<file path="src/rtl/axi_pkg.sv">
// Shared AXI4 definitions: burst and response encodings, slave FSM states.
// Latency: n/a (types and a pure combinational helper only).
// Backpressure: n/a.
package axi_pkg;

  typedef enum logic [1:0] {
    BURST_FIXED = 2'b00,
    BURST_INCR  = 2'b01,
    BURST_WRAP  = 2'b10
  } burst_t;

  typedef enum logic [1:0] {
    RESP_OKAY   = 2'b00,
    RESP_EXOKAY = 2'b01,
    RESP_SLVERR = 2'b10,
    RESP_DECERR = 2'b11
  } resp_t;

  typedef enum logic [2:0] {
    IDLE,
    RD_REQ,
    RD_RESP,
    WR_DATA,
    WR_RESP,
    ERR_RESP
  } state_t;

  // Reserved burst type, beats wider than the 64-bit bus, and WRAP with a
  // beat count that is not 2/4/8/16 are all rejected.
  function automatic logic burst_legal(input logic [1:0] burst,
                                       input logic [2:0] size,
                                       input logic [7:0] len);
    logic wrap_ok;
    wrap_ok = (len == 8'd1) || (len == 8'd3) || (len == 8'd7) || (len == 8'd15);
    return (burst != 2'b11) && (size <= 3'd3) && ((burst != BURST_WRAP) || wrap_ok);
  endfunction

endpackage

</file>
<file path="src/rtl/axi_burst_addr.sv">
// Next beat address for FIXED / INCR / WRAP bursts.
// Latency: combinational.
// Backpressure: none; caller decides when to take next_addr.
// Ports: addr/size/len/burst describe the current beat; next_addr is the following beat.
module axi_burst_addr
  import axi_pkg::*;
(
  input  logic [63:0] addr,
  input  logic [2:0]  size,
  input  logic [7:0]  len,
  input  logic [1:0]  burst,
  output logic [63:0] next_addr
);

  logic [63:0] step;
  logic [63:0] incr_addr;
  logic [63:0] wrap_mask;

  always_comb begin
    step      = 64'd1 << size;
    incr_addr = addr + step;
    // Wrap window is (len+1) beats of (1<<size) bytes; the mask keeps the
    // offset inside the window while the upper bits stay at the window base.
    wrap_mask = (({56'd0, len} + 64'd1) << size) - 64'd1;
    case (burst)
      BURST_INCR: next_addr = incr_addr;
      BURST_WRAP: next_addr = (addr & ~wrap_mask) | (incr_addr & wrap_mask);
      default:    next_addr = addr;
    endcase
  end

endmodule

</file>
<file path="src/rtl/axi_sram_slave.sv">
// AXI4 slave in front of a single-port 64-bit SRAM, one transaction at a time.
// Latency: AR/AW ready one cycle after valid seen in IDLE; reads 2 cycles/beat, writes 1 cycle/beat.
// Backpressure: holds R/B until rready/bready; W accepted whenever wvalid in the data phase.
// Ports: AXI AR/R/AW/W/B channels (ID width ID_W), SRAM ram_en/ram_we/ram_addr/ram_wdata/ram_rdata.
module axi_sram_slave
  import axi_pkg::*;
#(
  parameter int ID_W = 4
) (
  input  logic            clk,
  input  logic            rst,
  input  logic [ID_W-1:0] arid,
  input  logic [63:0]     araddr,
  input  logic [7:0]      arlen,
  input  logic [2:0]      arsize,
  input  logic [1:0]      arburst,
  input  logic            arvalid,
  output logic            arready,
  output logic [ID_W-1:0] rid,
  output logic [63:0]     rdata,
  output logic [1:0]      rresp,
  output logic            rlast,
  output logic            rvalid,
  input  logic            rready,
  input  logic [ID_W-1:0] awid,
  input  logic [63:0]     awaddr,
  input  logic [7:0]      awlen,
  input  logic [2:0]      awsize,
  input  logic [1:0]      awburst,
  input  logic            awvalid,
  output logic            awready,
  input  logic [63:0]     wdata,
  input  logic [7:0]      wstrb,
  input  logic            wlast,
  input  logic            wvalid,
  output logic            wready,
  output logic [ID_W-1:0] bid,
  output logic [1:0]      bresp,
  output logic            bvalid,
  input  logic            bready,
  output logic            ram_en,
  output logic [7:0]      ram_we,
  output logic [63:0]     ram_addr,
  output logic [63:0]     ram_wdata,
  input  logic [63:0]     ram_rdata
);

  state_t          state_q;
  logic [ID_W-1:0] id_q;
  logic [63:0]     addr_q;
  logic [7:0]      len_q;
  logic [2:0]      size_q;
  logic [1:0]      burst_q;
  logic [7:0]      beat_q;
  logic            err_q;
  logic            is_wr_q;
  logic            rr_ptr_q;   // 0: read wins a tie, 1: write wins a tie
  logic            ar_rdy_q;
  logic            aw_rdy_q;
  logic [63:0]     next_addr;
  logic            last_beat;

  assign last_beat = (beat_q == len_q);

  axi_burst_addr u_burst_addr (
    .addr      (addr_q),
    .size      (size_q),
    .len       (len_q),
    .burst     (burst_q),
    .next_addr (next_addr)
  );

  always_ff @(posedge clk) begin
    if (rst) begin
      state_q  <= IDLE;
      beat_q   <= '0;
      err_q    <= 1'b0;
      is_wr_q  <= 1'b0;
      rr_ptr_q <= 1'b0;
      ar_rdy_q <= 1'b0;
      aw_rdy_q <= 1'b0;
    end else begin
      case (state_q)
        IDLE: begin
          if (ar_rdy_q && arvalid) begin
            id_q     <= arid;
            addr_q   <= araddr;
            len_q    <= arlen;
            size_q   <= arsize;
            burst_q  <= arburst;
            beat_q   <= '0;
            err_q    <= 1'b0;
            is_wr_q  <= 1'b0;
            ar_rdy_q <= 1'b0;
            state_q  <= burst_legal(arburst, arsize, arlen) ? RD_REQ : ERR_RESP;
          end else if (aw_rdy_q && awvalid) begin
            id_q     <= awid;
            addr_q   <= awaddr;
            len_q    <= awlen;
            size_q   <= awsize;
            burst_q  <= awburst;
            beat_q   <= '0;
            err_q    <= !burst_legal(awburst, awsize, awlen);
            is_wr_q  <= 1'b1;
            aw_rdy_q <= 1'b0;
            state_q  <= burst_legal(awburst, awsize, awlen) ? WR_DATA : ERR_RESP;
          end else if (!ar_rdy_q && !aw_rdy_q) begin
            // Grant is registered so arready/awready never depend on valid
            // combinationally; AXI guarantees valid stays up until ready.
            if (arvalid && (!awvalid || !rr_ptr_q)) begin
              ar_rdy_q <= 1'b1;
              rr_ptr_q <= 1'b1;
            end else if (awvalid) begin
              aw_rdy_q <= 1'b1;
              rr_ptr_q <= 1'b0;
            end
          end
        end
        RD_REQ: state_q <= RD_RESP;
        RD_RESP: begin
          if (rready) begin
            addr_q  <= next_addr;
            beat_q  <= beat_q + 8'd1;
            state_q <= last_beat ? IDLE : RD_REQ;
          end
        end
        WR_DATA: begin
          if (wvalid) begin
            if (wlast != last_beat) err_q <= 1'b1;
            addr_q <= next_addr;
            beat_q <= beat_q + 8'd1;
            if (last_beat) state_q <= WR_RESP;
          end
        end
        WR_RESP: begin
          if (bready) state_q <= IDLE;
        end
        ERR_RESP: begin
          // Same beat count as a legal burst, but nothing reaches the SRAM.
          if (is_wr_q ? wvalid : rready) begin
            beat_q <= beat_q + 8'd1;
            if (last_beat) state_q <= is_wr_q ? WR_RESP : IDLE;
          end
        end
        default: state_q <= IDLE;
      endcase
    end
  end

  logic rd_beat;
  logic wr_phase;

  // rst gating keeps handshakes and SRAM strobes quiet during the reset cycle
  // itself, before the state register has returned to IDLE.
  assign rd_beat   = !rst && ((state_q == RD_RESP) || (state_q == ERR_RESP && !is_wr_q));
  assign wr_phase  = !rst && ((state_q == WR_DATA) || (state_q == ERR_RESP && is_wr_q));

  assign arready   = !rst && (state_q == IDLE) && ar_rdy_q;
  assign awready   = !rst && (state_q == IDLE) && aw_rdy_q;
  assign rvalid    = rd_beat;
  assign rid       = id_q;
  assign rdata     = (state_q == RD_RESP) ? ram_rdata : 64'd0;
  assign rresp     = (state_q == ERR_RESP) ? RESP_SLVERR : RESP_OKAY;
  assign rlast     = rd_beat && last_beat;
  assign wready    = wr_phase;
  assign bvalid    = !rst && (state_q == WR_RESP);
  assign bid       = id_q;
  assign bresp     = err_q ? RESP_SLVERR : RESP_OKAY;
  assign ram_en    = !rst && ((state_q == RD_REQ) || (state_q == WR_DATA && wvalid));
  assign ram_we    = (!rst && state_q == WR_DATA && wvalid) ? wstrb : 8'h00;
  assign ram_addr  = {addr_q[63:3], 3'b000};
  assign ram_wdata = wdata;

endmodule
</file>
<file path="config.mk">
export PLATFORM = asap7
export DESIGN_NAME = axi_sram_slave
export DESIGN_NICKNAME = d
export VERILOG_FILES = /design/src/rtl/axi_pkg.sv /design/src/rtl/axi_burst_addr.sv /design/src/rtl/axi_sram_slave.sv
export SDC_FILE = /design/constraint.sdc
export NUM_CORES = 1
export LEC_CHECK = 0
export BUFFER_PORTS_ARGS = -buffer_cell BUFx2_ASAP7_75t_R
export CAP_MARGIN = 20
export CELL_PAD_IN_SITES_DETAIL_PLACEMENT = 0
export CELL_PAD_IN_SITES_GLOBAL_PLACEMENT = 1
export CORE_ASPECT_RATIO = 0.5
export CORE_MARGIN = 1
export CORE_UTILIZATION = 37
export CORNER = BC
export DETAILED_ROUTE_END_ITERATION = 7
export PLACE_DENSITY = 0.93
export SLEW_MARGIN = 20
export SYNTH_ARGS = -nofsm -noshare
export SYNTH_HDL_FRONTEND = slang
export SYNTH_HIERARCHICAL = 1
export SYNTH_MINIMUM_KEEP_SIZE = 0
export SYNTH_SLANG_ARGS = --single-unit
</file>
<file path="constraint.sdc">
# times in ps, capacitances in fF
create_clock -name clk -period 460 [get_ports clk]
set_clock_uncertainty 10 [all_clocks]
set_input_delay 69 -clock clk [delete_from_list [all_inputs] [get_ports clk]]
set_output_delay 69 -clock clk [all_outputs]
set_load 10 [all_outputs]
</file>
# After elaboration in Yosys (flattened, before gate mapping)
# Index checks and enable logic that the tools add are counted.
dict set report word_totals {
  wordCells 172
  mem_bits_ro 0
  in_bits 306
  out_inout_bits 219
  ff_bits 97
  mem_count 0
  ramBits 0
  latchBits 0
}
dict set report op_classes {
  addsub 4
  order_cmp 2
  n_shift 2
  div_mod_pow 0
  multipliers 0
  n_bitwise 7
  eq_ne 31
  n_reduce_logical 59
  n_mux 55
}
# op count
set op_table {}
lappend op_table {{$mux W64} 5}
lappend op_table {{$pmux W64 S3} 1}
lappend op_table {{$and A64 B64 Y64} 2}
lappend op_table {{$pmux W64 S2} 1}
lappend op_table {{$add A64 B64 Y64} 1}
lappend op_table {{$mux W8} 8}
lappend op_table {{$not A64 Y64} 1}
lappend op_table {{$or A64 B64 Y64} 1}
lappend op_table {{$shl A1 B3 Y64 const A} 1}
lappend op_table {{$shl A64 B3 Y64} 1}
lappend op_table {{$sub A64 B1 Y64 const B} 1}
lappend op_table {{$mux W3} 13}
lappend op_table {{$pmux W8 S4} 1}
lappend op_table {{$ne A2 B2 Y1 const B} 13}
lappend op_table {{$logic_and A1 B1 Y1} 21}
lappend op_table {{$reduce_and A5 Y1} 4}
lappend op_table {{$mux W1} 18}
lappend op_table {{$pmux W3 S6} 1}
lappend op_table {{$eq A8 B1 Y1 const B} 2}
lappend op_table {{$eq A8 B2 Y1 const B} 2}
lappend op_table {{$eq A8 B3 Y1 const B} 2}
lappend op_table {{$eq A8 B4 Y1 const B} 2}
lappend op_table {{$reduce_bool A2 Y1} 7}
lappend op_table {{$logic_or A1 B1 Y1} 12}
lappend op_table {{other kinds (23)} 39}

# Depth between registers and ports, before layout
# Gate-level depths: netlist (run 1).
dict set report depth {
  word_depth 10
  mapped_depth 15
  ltp_nobuf 13
}

# Modules after synthesis
# The synthesis (run 1) kept the hierarchy.
# module seq_area_each_um2 cells_per_inst area_each_um2 instances
set modules_own_cells {}
lappend modules_own_cells {axi_sram_slave 28.285 1077 110.327 1}
lappend modules_own_cells {axi_burst_addr 0.000 403 47.181 1}

# Worst setup path before layout (run 1)
# Ideal clock, no wire load.
dict set report synth_path {
  kind {reg2reg}
  start {register len_q[1]}
  end {register addr_q[14]}
  setup_ps 15.1
  arrival_time_ps 342.2
  required_time_ps 434.9
  path_buffers 1
  path_stages_with_launch 15
  setup_slack_ps 92.6
  cell_sequence {DFFHQNx1 -> INVx1 -> BUFx2 -> XNOR2x2 -> AO211x2 -> OA211x2 -> AOI221x1 -> OR4x2 -> OR4x1 -> OR3x1 -> AO21x1 -> XOR2x2 -> AND3x1 -> AO21x1 -> AO21x1}
}
dict set report synth_between {
  elab_chain_len 9
  word_cells_on_any_way 11
}
# element line
set synth_lines {}
lappend synth_lines {{start: declaration} axi_sram_slave.sv:51} ;# logic [7:0] len_q;
lappend synth_lines {{start signal: assignment} axi_sram_slave.sv:88} ;# len_q <= arlen;
lappend synth_lines {{start signal: assignment} axi_sram_slave.sv:99} ;# len_q <= awlen;
lappend synth_lines {{$add A8 B1 Y9 *} axi_burst_addr.sv:24} ;# wrap_mask = (({56'd0, len} + 64'd1) << size) - 64'd1;
lappend synth_lines {{$shl A64 B3 Y64 *} axi_burst_addr.sv:24}
lappend synth_lines {{$sub A64 B1 Y64 *} axi_burst_addr.sv:24}
lappend synth_lines {{$not A64 Y64} axi_burst_addr.sv:27} ;# BURST_WRAP: next_addr = (addr & ~wrap_mask) | (incr_addr & wrap_mask);
lappend synth_lines {{$and A64 B64 Y64} axi_burst_addr.sv:27}
lappend synth_lines {{$or A64 B64 Y64 *} axi_burst_addr.sv:27}
lappend synth_lines {{$pmux W64 S2 *} axi_burst_addr.sv:25} ;# case (burst)
lappend synth_lines {{net next_addr[14]} axi_sram_slave.sv:60} ;# logic [63:0] next_addr;
lappend synth_lines {{$mux W64, on equally long branches} {axi_sram_slave.sv:128, axi_sram_slave.sv:121}}
lappend synth_lines {{$pmux W64 S3 *} axi_sram_slave.sv:83} ;# case (state_q)
lappend synth_lines {{end signal: assignment} axi_sram_slave.sv:87} ;# addr_q <= araddr;
lappend synth_lines {{end signal: assignment} axi_sram_slave.sv:98} ;# addr_q <= awaddr;
lappend synth_lines {{end signal: assignment} axi_sram_slave.sv:130} ;# addr_q <= next_addr;
lappend synth_lines {{end: declaration} axi_sram_slave.sv:50} ;# logic [63:0] addr_q;
# The timed path passes the listed nets; every way through them passes the cells marked *. The select of a mux whose other input is x is not followed.
# A chain may end at the register's enable or synchronous reset.

# Worst setup path in the final report (run 1)
dict set report layout_path {
  start {register len_q[2]}
  end {register addr_q[14]}
}
# The elaborated chain is that of the path after synthesis.

==> impl_metrics.env, run 1 <==
export IMPL_fin_crit_sh_pct=88.94
export IMPL_ctsHoldBuffers=0
export IMPL_cp_arrival_ps=436
export IMPL_wl_m4_um=534
export IMPL_synth_cells=1480
export IMPL_post_place_ws_ps=50.98
export IMPL_ios=525
export IMPL_r2r_start="len_q[2]"
export IMPL_rows=53
export IMPL_htree_levels=3
export IMPL_synth_seq_cells=97
export IMPL_synth_top_cell_area_share_pct=17.96
export IMPL_yosysSeqAreaShare_pct=17.96
export IMPL_tightestPinTransition_ps=228.6
export IMPL_grt_overflow=0
export IMPL_hp_class="input pin to register"
export IMPL_final_nets=1964
export IMPL_clk_path_buf_depth=2
export IMPL_ys_types=51
export IMPL_synth_top_flop_cell="DFFHQNx1"
export IMPL_cts_setup_buffers=0
export IMPL_globalplace_congestion=0.6407
export IMPL_async_flop_share_pct=0
export IMPL_die_h_um=16.59
export IMPL_dpl_hpwl_um=3574
export IMPL_avgSynthCellArea_um2=0.1064
export IMPL_dp_cells=1780
export IMPL_p_per_area_nw_per_um2=21900
export IMPL_switching_share_pct=51.90
export IMPL_antenna_cells=0
export IMPL_grt_usage_pct=10.24
export IMPL_status="finished, final reports clean"
export IMPL_io_buffers=391
export IMPL_hold_viol=0
export IMPL_fmax_ghz=2.444
export IMPL_min_from="rst"
export IMPL_p_comb_share_pct=74.9
export IMPL_end_kind="register"
export IMPL_viasPerCell=7.865
export IMPL_ir_worst_vdd_uv=4591
export IMPL_yosysMostFrequentCell="AND3x1"
export IMPL_cts_tree="done"
export IMPL_yosys_top_cells_count="263 x AND3x1, 242 x AO21x1, 219 x BUFx2"
export IMPL_grt_pass1_wl_um=6793
export IMPL_final_max_slew_violation_count=0
export IMPL_pwr_share_seq_pct=18.4
export IMPL_cellInternalPower_uw=1851
export IMPL_wl_per_cell_um=2.541
export IMPL_net_switching_power_uw=1997
export IMPL_cts_sinks=97
export IMPL_synth_top_area_cell="DFFHQNx1"
export IMPL_instances_no_fill=1796
export IMPL_first_pass_iters=4
export IMPL_cts_buffers_inserted=9
export IMPL_die_area_um2=517.2
export IMPL_first_iter_violations=476
export IMPL_netlist_area_um2=157.5
export IMPL_drive_gt1_share_pct=39.87
export IMPL_initial_core_util_pct=37.82
export IMPL_die_w_um=31.18
export IMPL_cts_root_buf="BUFx8"
export IMPL_clk_pin_slew_ps=17
export IMPL_crit_required_ps=487
export IMPL_setup_ws_ps=50.89
export IMPL_cp_startpoint="len_q[2]"
export IMPL_worstSkewPairLatency_ps=46
export IMPL_power_leakage_uw=0.1104
export IMPL_ys_warn_count=33
export IMPL_area_growth_pct=11.55
export IMPL_grt_pass1_vias=12760
export IMPL_drv_cap=0
export IMPL_timing_final_crit_period_ps=409.1
export IMPL_drc=0
export IMPL_p_clk_share_pct=6.6
export IMPL_drtAntennaViolNets=0
export IMPL_finalSetupTns_ps=0
export IMPL_grt_max_degree=85
export IMPL_wl_um=4564
export IMPL_setup_viol_count_final=0
export IMPL_startpoint_type="register"
export IMPL_core_area_um2=416.5
export IMPL_ys_top_cells_by_area="DFFHQNx1 18%, AND3x1 15%, AO21x1 13%"
export IMPL_slew_limit_headroom_pct=28.56
export IMPL_m3_length_um=2022
export IMPL_m2_length_um=1596
export IMPL_path_max_fanout=12
export IMPL_vias=14130
export IMPL_rsz0062_at_grt="no"
export IMPL_critPathKind="register to register"
export IMPL_cts_resized=0
flip-flops by register name (all words and copies together), names as in the netlist:
name	cells
beat_q	8
addr_q	64
state_q	3
bid	4
is_wr_q	1
rr_ptr_q	1
burst_q	2
aw_rdy_q	1
ar_rdy_q	1
size_q	3
err_q	1
len_q	8
critical path, stage by stage (launching register included):
cell and delay [ps]:
DFFHQNx1 45, INVx1 39, AND5x2 51, XNOR2x2 31
AO221x1 23, AOI221x1 16, OR4x2 41, OR4x1 36
OR3x1 23, AO21x1 16, XOR2x2 24, AND3x1 17
AO21x1 12, AO21x1 14
final timing paths:
kind,endpoint,slack [ps],depth (start not counted)
hold reg to reg,size_q[2],36,2
setup reg to reg,addr_q[14],51,13
setup / recovery,addr_q[14],51,13
hold / removal,err_q,34,2
per-layer routing:
layer,GRT usage (%),share of wire (%)
M6,0.2047,0.11
M4,3.907,12
M2,22.16,35
M7,0,0
M3,19.06,44
M5,5.114,8.9
power by group through the flow:
| stage | clock [µW] | sequential, µW | combinational [µW] |
|---|---|---|---|
| detailed placement | 0 | 721 | 2870 |
| floorplan | 0 | 702 | 2750 |
| finish | 255 | 709 | 2880 |
| global placement | 0 | 720 | 2860 |
| global route | 267 | 718 | 2980 |
| CTS | 258 | 709 | 2880 |
layout by cell type (no fill, tap or decap), drive strengths merged:
| cell | n |
|---|---|
| NAND3 | 3 |
| AOI22 | 4 |
| OA31 | 6 |
| DFFHQN | 97 |
| OR3 | 19 |
| AND4 | 46 |
| OA21 | 43 |
| AO221 | 6 |
| NOR3 | 2 |
| XNOR2 | 24 |
| AND5 | 23 |
| AND2 | 42 |
| AO211 | 5 |
| NOR2 | 80 |
| AO21 | 242 |
| AO33 | 1 |
| OR4 | 11 |
| OAI22 | 3 |
| AOI221 | 5 |
| XOR2 | 60 |
| TIELO | 5 |
| OA33 | 1 |
| OA222 | 1 |
| BUF | 419 |
| NAND2 | 49 |
| OAI21 | 3 |
| OR2 | 17 |
| AO32 | 12 |
| AO31 | 5 |
| OR5 | 2 |
| OA22 | 3 |
| AOI21 | 8 |
| OA211 | 15 |
| INV | 124 |
| AOI211 | 7 |
| AND3 | 264 |
| CKINVDC | 6 |
per-stage QoR:
stage / area [µm²] / total power (µW) / utilization [%] / hold WS [ps]
floorplan: 157.7 / 3450 / - / 34.08
global placement: 172.0 / 3577 / 41.29 / 34.84
detailed placement: 172.0 / 3590 / 41.29 / 35.07
CTS: 175.7 / 3843 / 42.19 / 32.35
global route: 175.7 / 3966 / 42.19 / 33.69
finish: 175.7 / 3848 / 42.19 / 34.47
final cells by class:
cell class | instances | area (µm²)
fillers | 2252 | 240.8
tie cells | 5 | 0.2187
multi-input cells | 1012 | 103.8
repair buffers | 410 | 30.34
inverters | 123 | 5.438
clock buffers | 9 | 1.575
well taps | 133 | 3.878
flip-flops and latches | 97 | 28.31
clock inverters | 7 | 2.143
cells by family (layout without fill, tap and decap cells):
| family | after synthesis | count (layout) | share of synthesized area, % |
|---|---|---|---|
| and+or+nand+nor | 558 | 558 | 32.67 |
| xor gates and xnor gates | 84 | 84 | 8.590 |
| AOI/OAI and AO/OA | 370 | 370 | 24.57 |
| buffers and inverters | 370 | 549 | 16.19 |
| other | 1 | 5 | 0.02777 |
| DFF | 97 | 97 | 17.96 |
Power figures use the tool's default switching activity.
==> inputs of run 2 (changes only) <==
- CTS_BUF_LIST: default -> BUFx16f_ASAP7_75t_R
==> impl_metrics.env, run 2 (synthesis results as in run 1) <==
export IMPL_wl_per_cell_um=2.546
export IMPL_die_h_um=16.59
export IMPL_grt_usage_pct=10.25
export IMPL_grt_pass1_wl_um=6802
export IMPL_worstSkewPairLatency_ps=42
export IMPL_cellInternalPower_uw=1941
export IMPL_largest_register="addr_q"
export IMPL_timing_final_crit_period_ps=413.5
export IMPL_pwr_share_seq_pct=18.0
export IMPL_cts_tree="done"
export IMPL_end_kind="register"
export IMPL_cts_root_buf="BUFx16f"
export IMPL_globalplace_congestion=0.6407
export IMPL_status="finished, final reports clean"
export IMPL_num_fill_cells=2242
export IMPL_path_depth=13
export IMPL_rr_endpoint="addr_q[14]"
export IMPL_r2r_start="len_q[2]"
export IMPL_cts_buffers_inserted=9
export IMPL_r2r_cells=13
export IMPL_finalSetupTns_ps=0
export IMPL_largest_reg_flops=64
export IMPL_viasPerCell=7.869
export IMPL_m2_length_um=1611
export IMPL_rows=53
export IMPL_m3_length_um=2027
export IMPL_path_buf_inv=1
export IMPL_hold_viol=0
export IMPL_multi_input_area_um2=103.8
export IMPL_die_area_um2=517.2
export IMPL_crit_family="simple AND/OR/NAND/NOR gates"
export IMPL_drc=0
export IMPL_wl_m4_um=533
export IMPL_initial_core_util_pct=37.82
export IMPL_critPathMaxStageDelay_ps=51
export IMPL_slew_limit_headroom_pct=29.06
export IMPL_drv_cap=0
export IMPL_cp_startpoint="len_q[2]"
export IMPL_antenna_cells=0
export IMPL_setup_viol_count_final=0
export IMPL_final_common_cell="BUFx2"
export IMPL_regToRegSetupSlack_ps=46
export IMPL_worst_path_most_repeated_cell="AO21x1"
export IMPL_drtAntennaViolNets=0
export IMPL_cpMaxStageDelayCell="AND5x2"
export IMPL_startpoint_type="register"
export IMPL_p_clk_share_pct=9.1
export IMPL_cts_setup_buffers=0
export IMPL_grt_max_degree=85
export IMPL_final_max_slew_violation_count=0
export IMPL_tightestPinTransition_ps=227.0
export IMPL_dp_cells=1780
export IMPL_crit_required_ps=480
export IMPL_path_cells="INVx1 -> AND5x2 -> XNOR2x2 -> AO221x1 -> AOI221x1 -> OR4x2 -> OR4x1 -> OR3x1 -> AO21x1 -> XOR2x2 -> AND3x1 -> AO21x1 -> AO21x1"
export IMPL_cts_sinks=97
export IMPL_hp_class="register to register"
export IMPL_top_regs="addr_q (64), beat_q (8), len_q (8)"
export IMPL_htree_levels=3
export IMPL_clk_pin_slew_ps=12
export IMPL_wl_um=4573
export IMPL_final_nets=1964
export IMPL_vias=14130
export IMPL_dpl_hpwl_um=3574
export IMPL_first_iter_violations=444
export IMPL_critPathKind="register to register"
export IMPL_drive_gt1_share_pct=39.87
export IMPL_area_growth_pct=12.39
export IMPL_switching_share_pct=50.94
export IMPL_cp_arrival_ps=434
export IMPL_fin_crit_sh_pct=89.89
export IMPL_p_comb_share_pct=72.9
export IMPL_fmax_ghz=2.418
export IMPL_core_area_um2=416.5
export IMPL_power_leakage_uw=0.1119
export IMPL_path_max_fanout=12
export IMPL_crit_end="addr_q[14]"
export IMPL_ir_worst_vdd_uv=6006
export IMPL_rsz0062_at_grt="no"
export IMPL_ctsHoldBuffers=0
export IMPL_p_per_area_nw_per_um2=22360
export IMPL_grt_pass1_vias=12770
export IMPL_instances_no_fill=1796
export IMPL_layout_common_cells="391 x BUFx2, 263 x AND3x1, 242 x AO21x1"
export IMPL_grt_overflow=0
export IMPL_net_switching_power_uw=2016
export IMPL_first_pass_iters=4
export IMPL_cts_resized=0
export IMPL_io_buffers=391
export IMPL_ios=525
export IMPL_seqCellArea_um2=28.31
export IMPL_route_top_layer_used="M6"
export IMPL_clk_path_buf_depth=2
export IMPL_die_w_um=31.18
run 2: cell count changes in the layout (fill, tap and decap cells not counted):
cell     change
BUFx8        -9
BUFx16f      +9
run 2: worst min path at each step:
| stage | startpoint | end | slack (ps) | depth (start not counted) |
|---|---|---|---|---|
| 6_report | size_q[2] | size_q[2] | 36 | 2 |
| 4_1_cts | size_q[1] | size_q[1] | 36 | 2 |
| 3_3_place_gp | size_q[0] | size_q[0] | 35 | 2 |
| 5_1_grt | size_q[1] | size_q[1] | 37 | 2 |
| 3_5_place_dp | bid[0] | bid[0] | 35 | 2 |
| 2_1_floorplan | bid[0] | bid[0] | 34 | 2 |
run 2: worst reg2reg max path: cells and delay by family (launching register included):
family                    cells  stage delay, ps
AOI/OAI and AO/OA             5              81
and+or+nand+nor               5             172
DFF                           1              43
xor gates and xnor gates      2              57
buffers and inverters         1              39
run 2: layout make-up:
class / instances / share of cell area, %
Clock buffer: 9 / 1.631
Clock inverter: 7 / 1.211
Inverter: 123 / 3.072
Multi-Input combinational cell: 1012 / 58.64
Sequential cell: 97 / 16.00
Tap cell: 133 / 2.191
Tie cell: 5 / 0.1235
Timing Repair Buffer: 410 / 17.14
run 2: through the flow:
step                util [%]  setup WS, ps  power [µW]  hold slack (ps)  instance area [µm²]
floorplan                  -         92.64        3450            34.08                157.7
detailed placement     41.29         50.98        3590            35.07                172.0
CTS                    42.50         53.85        3951            35.69                177.0
global placement       41.29         55.72        3577            34.84                172.0
global route           42.50         36.78        4075            36.85                177.0
finish                 42.50         46.49        3958            35.71                177.0
run 2: routing by layer:
layer / track usage (%) / vias up
M7: 0 / -
M1: - / 5366
M6: 0.2047 / 0
M4: 4.064 / 457
M5: 4.850 / 34
M2: 22.14 / 7150
M3: 19.18 / 1126
run 2: power groups by stage:
stage | Sequential, µW | Combinational (µW) | Clock (µW)
final | 711 | 2890 | 361
after global routing | 720 | 2980 | 373
after CTS | 712 | 2880 | 364
after detailed placement | 721 | 2870 | 0
after global placement | 720 | 2860 | 0
after floorplan | 702 | 2750 | 0
==> inputs of run 3 (changes only) <==
- CORE_ASPECT_RATIO: 0.5 -> 2
- clock period: 460 -> 410 ps (I/O delays scaled with it)
==> impl_metrics.env, run 3 (synthesis results as in run 1) <==
export IMPL_fmax_ghz=2.558
export IMPL_globalplace_congestion=0.6339
export IMPL_core_area_um2=419.7
export IMPL_io_buffers=391
export IMPL_viasPerCell=7.505
export IMPL_die_h_um=31.18
export IMPL_power_leakage_uw=0.1126
export IMPL_grt_usage_pct=10.26
export IMPL_cts_buffers_inserted=9
export IMPL_tightestPinTransition_ps=231.3
export IMPL_path_max_fanout=9
export IMPL_setup_viol_count_final=0
export IMPL_final_max_slew_violation_count=0
export IMPL_dpl_hpwl_um=3665
export IMPL_final_common_cell="BUFx2"
export IMPL_hold_slack_ps=35.37
export IMPL_cts_setup_buffers=0
export IMPL_clk_pin_slew_ps=11
export IMPL_ios=525
export IMPL_cts_root_buf="BUFx16f"
export IMPL_cts_sinks=97
export IMPL_ir_worst_vdd_uv=6781
export IMPL_antenna_cells=0
export IMPL_area_growth_pct=13.67
export IMPL_drive_gt1_share_pct=40.06
export IMPL_layout_common_cells="391 x BUFx2, 263 x AND3x1, 242 x AO21x1"
export IMPL_htree_levels=3
export IMPL_grt_overflow=0
export IMPL_drtAntennaViolNets=0
export IMPL_rsz0062_at_grt="no"
export IMPL_num_fill_cells=2107
export IMPL_status="finished, final reports clean"
export IMPL_setup_ws_ps=19.12
export IMPL_critPathKind="register to register"
export IMPL_clk_path_buf_depth=2
export IMPL_grt_max_degree=84
export IMPL_largest_register="addr_q"
export IMPL_fin_util_pct=42.66
export IMPL_wl_per_cell_um=2.452
export IMPL_fin_crit_sh_pct=95.34
export IMPL_first_iter_violations=333
export IMPL_ctsHoldBuffers=0
export IMPL_die_area_um2=517.2
export IMPL_p_per_area_nw_per_um2=24900
export IMPL_timing_final_crit_period_ps=390.9
export IMPL_vias=14140
export IMPL_hold_viol=0
export IMPL_final_nets=1971
export IMPL_startpoint_type="register"
export IMPL_grt_pass1_wl_um=6868
export IMPL_largest_reg_flops=64
export IMPL_grt_pass1_vias=12990
export IMPL_hp_class="register to register"
export IMPL_slew_limit_headroom_pct=27.73
export IMPL_drv_cap=0
export IMPL_crit_required_ps=431
export IMPL_die_w_um=16.59
export IMPL_cts_resized=0
export IMPL_end_kind="register"
export IMPL_cp_arrival_ps=412
export IMPL_wl_um=4619
export IMPL_post_place_ws_ps=19.73
export IMPL_finalSetupTns_ps=0
export IMPL_worstSkewPairLatency_ps=42
export IMPL_drc=0
export IMPL_cts_tree="done"
export IMPL_initial_core_util_pct=37.53
export IMPL_first_pass_iters=4
export IMPL_top_regs="addr_q (64), beat_q (8), len_q (8)"
export IMPL_rows=107
==> run 3: changes by cell type in the layout (fill, tap and decap cells not counted), sizes merged <==
cell | previous run | this run
INV | 124 | 128
CKINVDC | 6 | 1
BUF | 419 | 427
==> run 3: layer usage <==
| metal | global-route usage [%] | wire length (µm) | vias up |
|---|---|---|---|
| M1 | - | - | 5381 |
| M2 | 21.17 | 1642 | 7386 |
| M3 | 20.92 | 2187 | 1016 |
| M4 | 3.460 | 466 | 353 |
| M5 | 4.463 | 322 | 4 |
| M6 | 0 | 0 | 0 |
| M7 | 0 | 0 | - |
==> run 3: metrics by stage <==
step,total power (µW),std cells,instance area [µm²]
after floorplan,3871,1484,157.7
after global placement,4017,1868,174.9
after detailed placement,4045,1868,174.9
after CTS,4456,1884,179.0
after global routing,4597,1884,179.0
final,4459,1884,179.0
==> run 3: path summary, 6_finish.rpt <==
path / cells past startpoint / startpoint / endpoint / slack (ps)
worst max-delay path: 13 / size_q[1] / addr_q[58] / 19
worst max register to register: 13 / size_q[1] / addr_q[58] / 19
worst min-delay path: 2 / size_q[0] / size_q[0] / 35
worst min register to register: 2 / size_q[0] / size_q[0] / 35
==> run 3: final cells by class <==
class | instances | area [µm²] | area share (%)
clock inverters | 6 | 0.8894 | 0.4967
well taps | 214 | 6.240 | 3.485
tie cells | 5 | 0.2187 | 0.1222
multi-input cells | 1012 | 103.8 | 57.97
clock buffers | 10 | 3.208 | 1.792
flip-flops and latches | 97 | 28.30 | 15.81
inverters | 123 | 5.438 | 3.037
repair buffers | 417 | 30.95 | 17.29
==> run 3: worst max-delay path: stages (launching register included) <==
cell and delay (ps):
DFFHQNx1 42, INVx1 23, INVx1 32, AND2x4 25, OA31x2 24, AO31x2 25
AND3x1 34, AND3x4 28, AND3x1 30, AND5x1 33, XOR2x2 26, AND3x1 17
AO21x1 12, AO21x1 14
==> run 3: where the power goes <==
group	switching, µW	total (µW)	internal (µW)	leakage (µW)
Clock	174	409	234	0.00382
Combinational	1950	3250	1310	0.0937
Sequential	133	798	665	0.0151
Total	2250	4460	2200	0.113
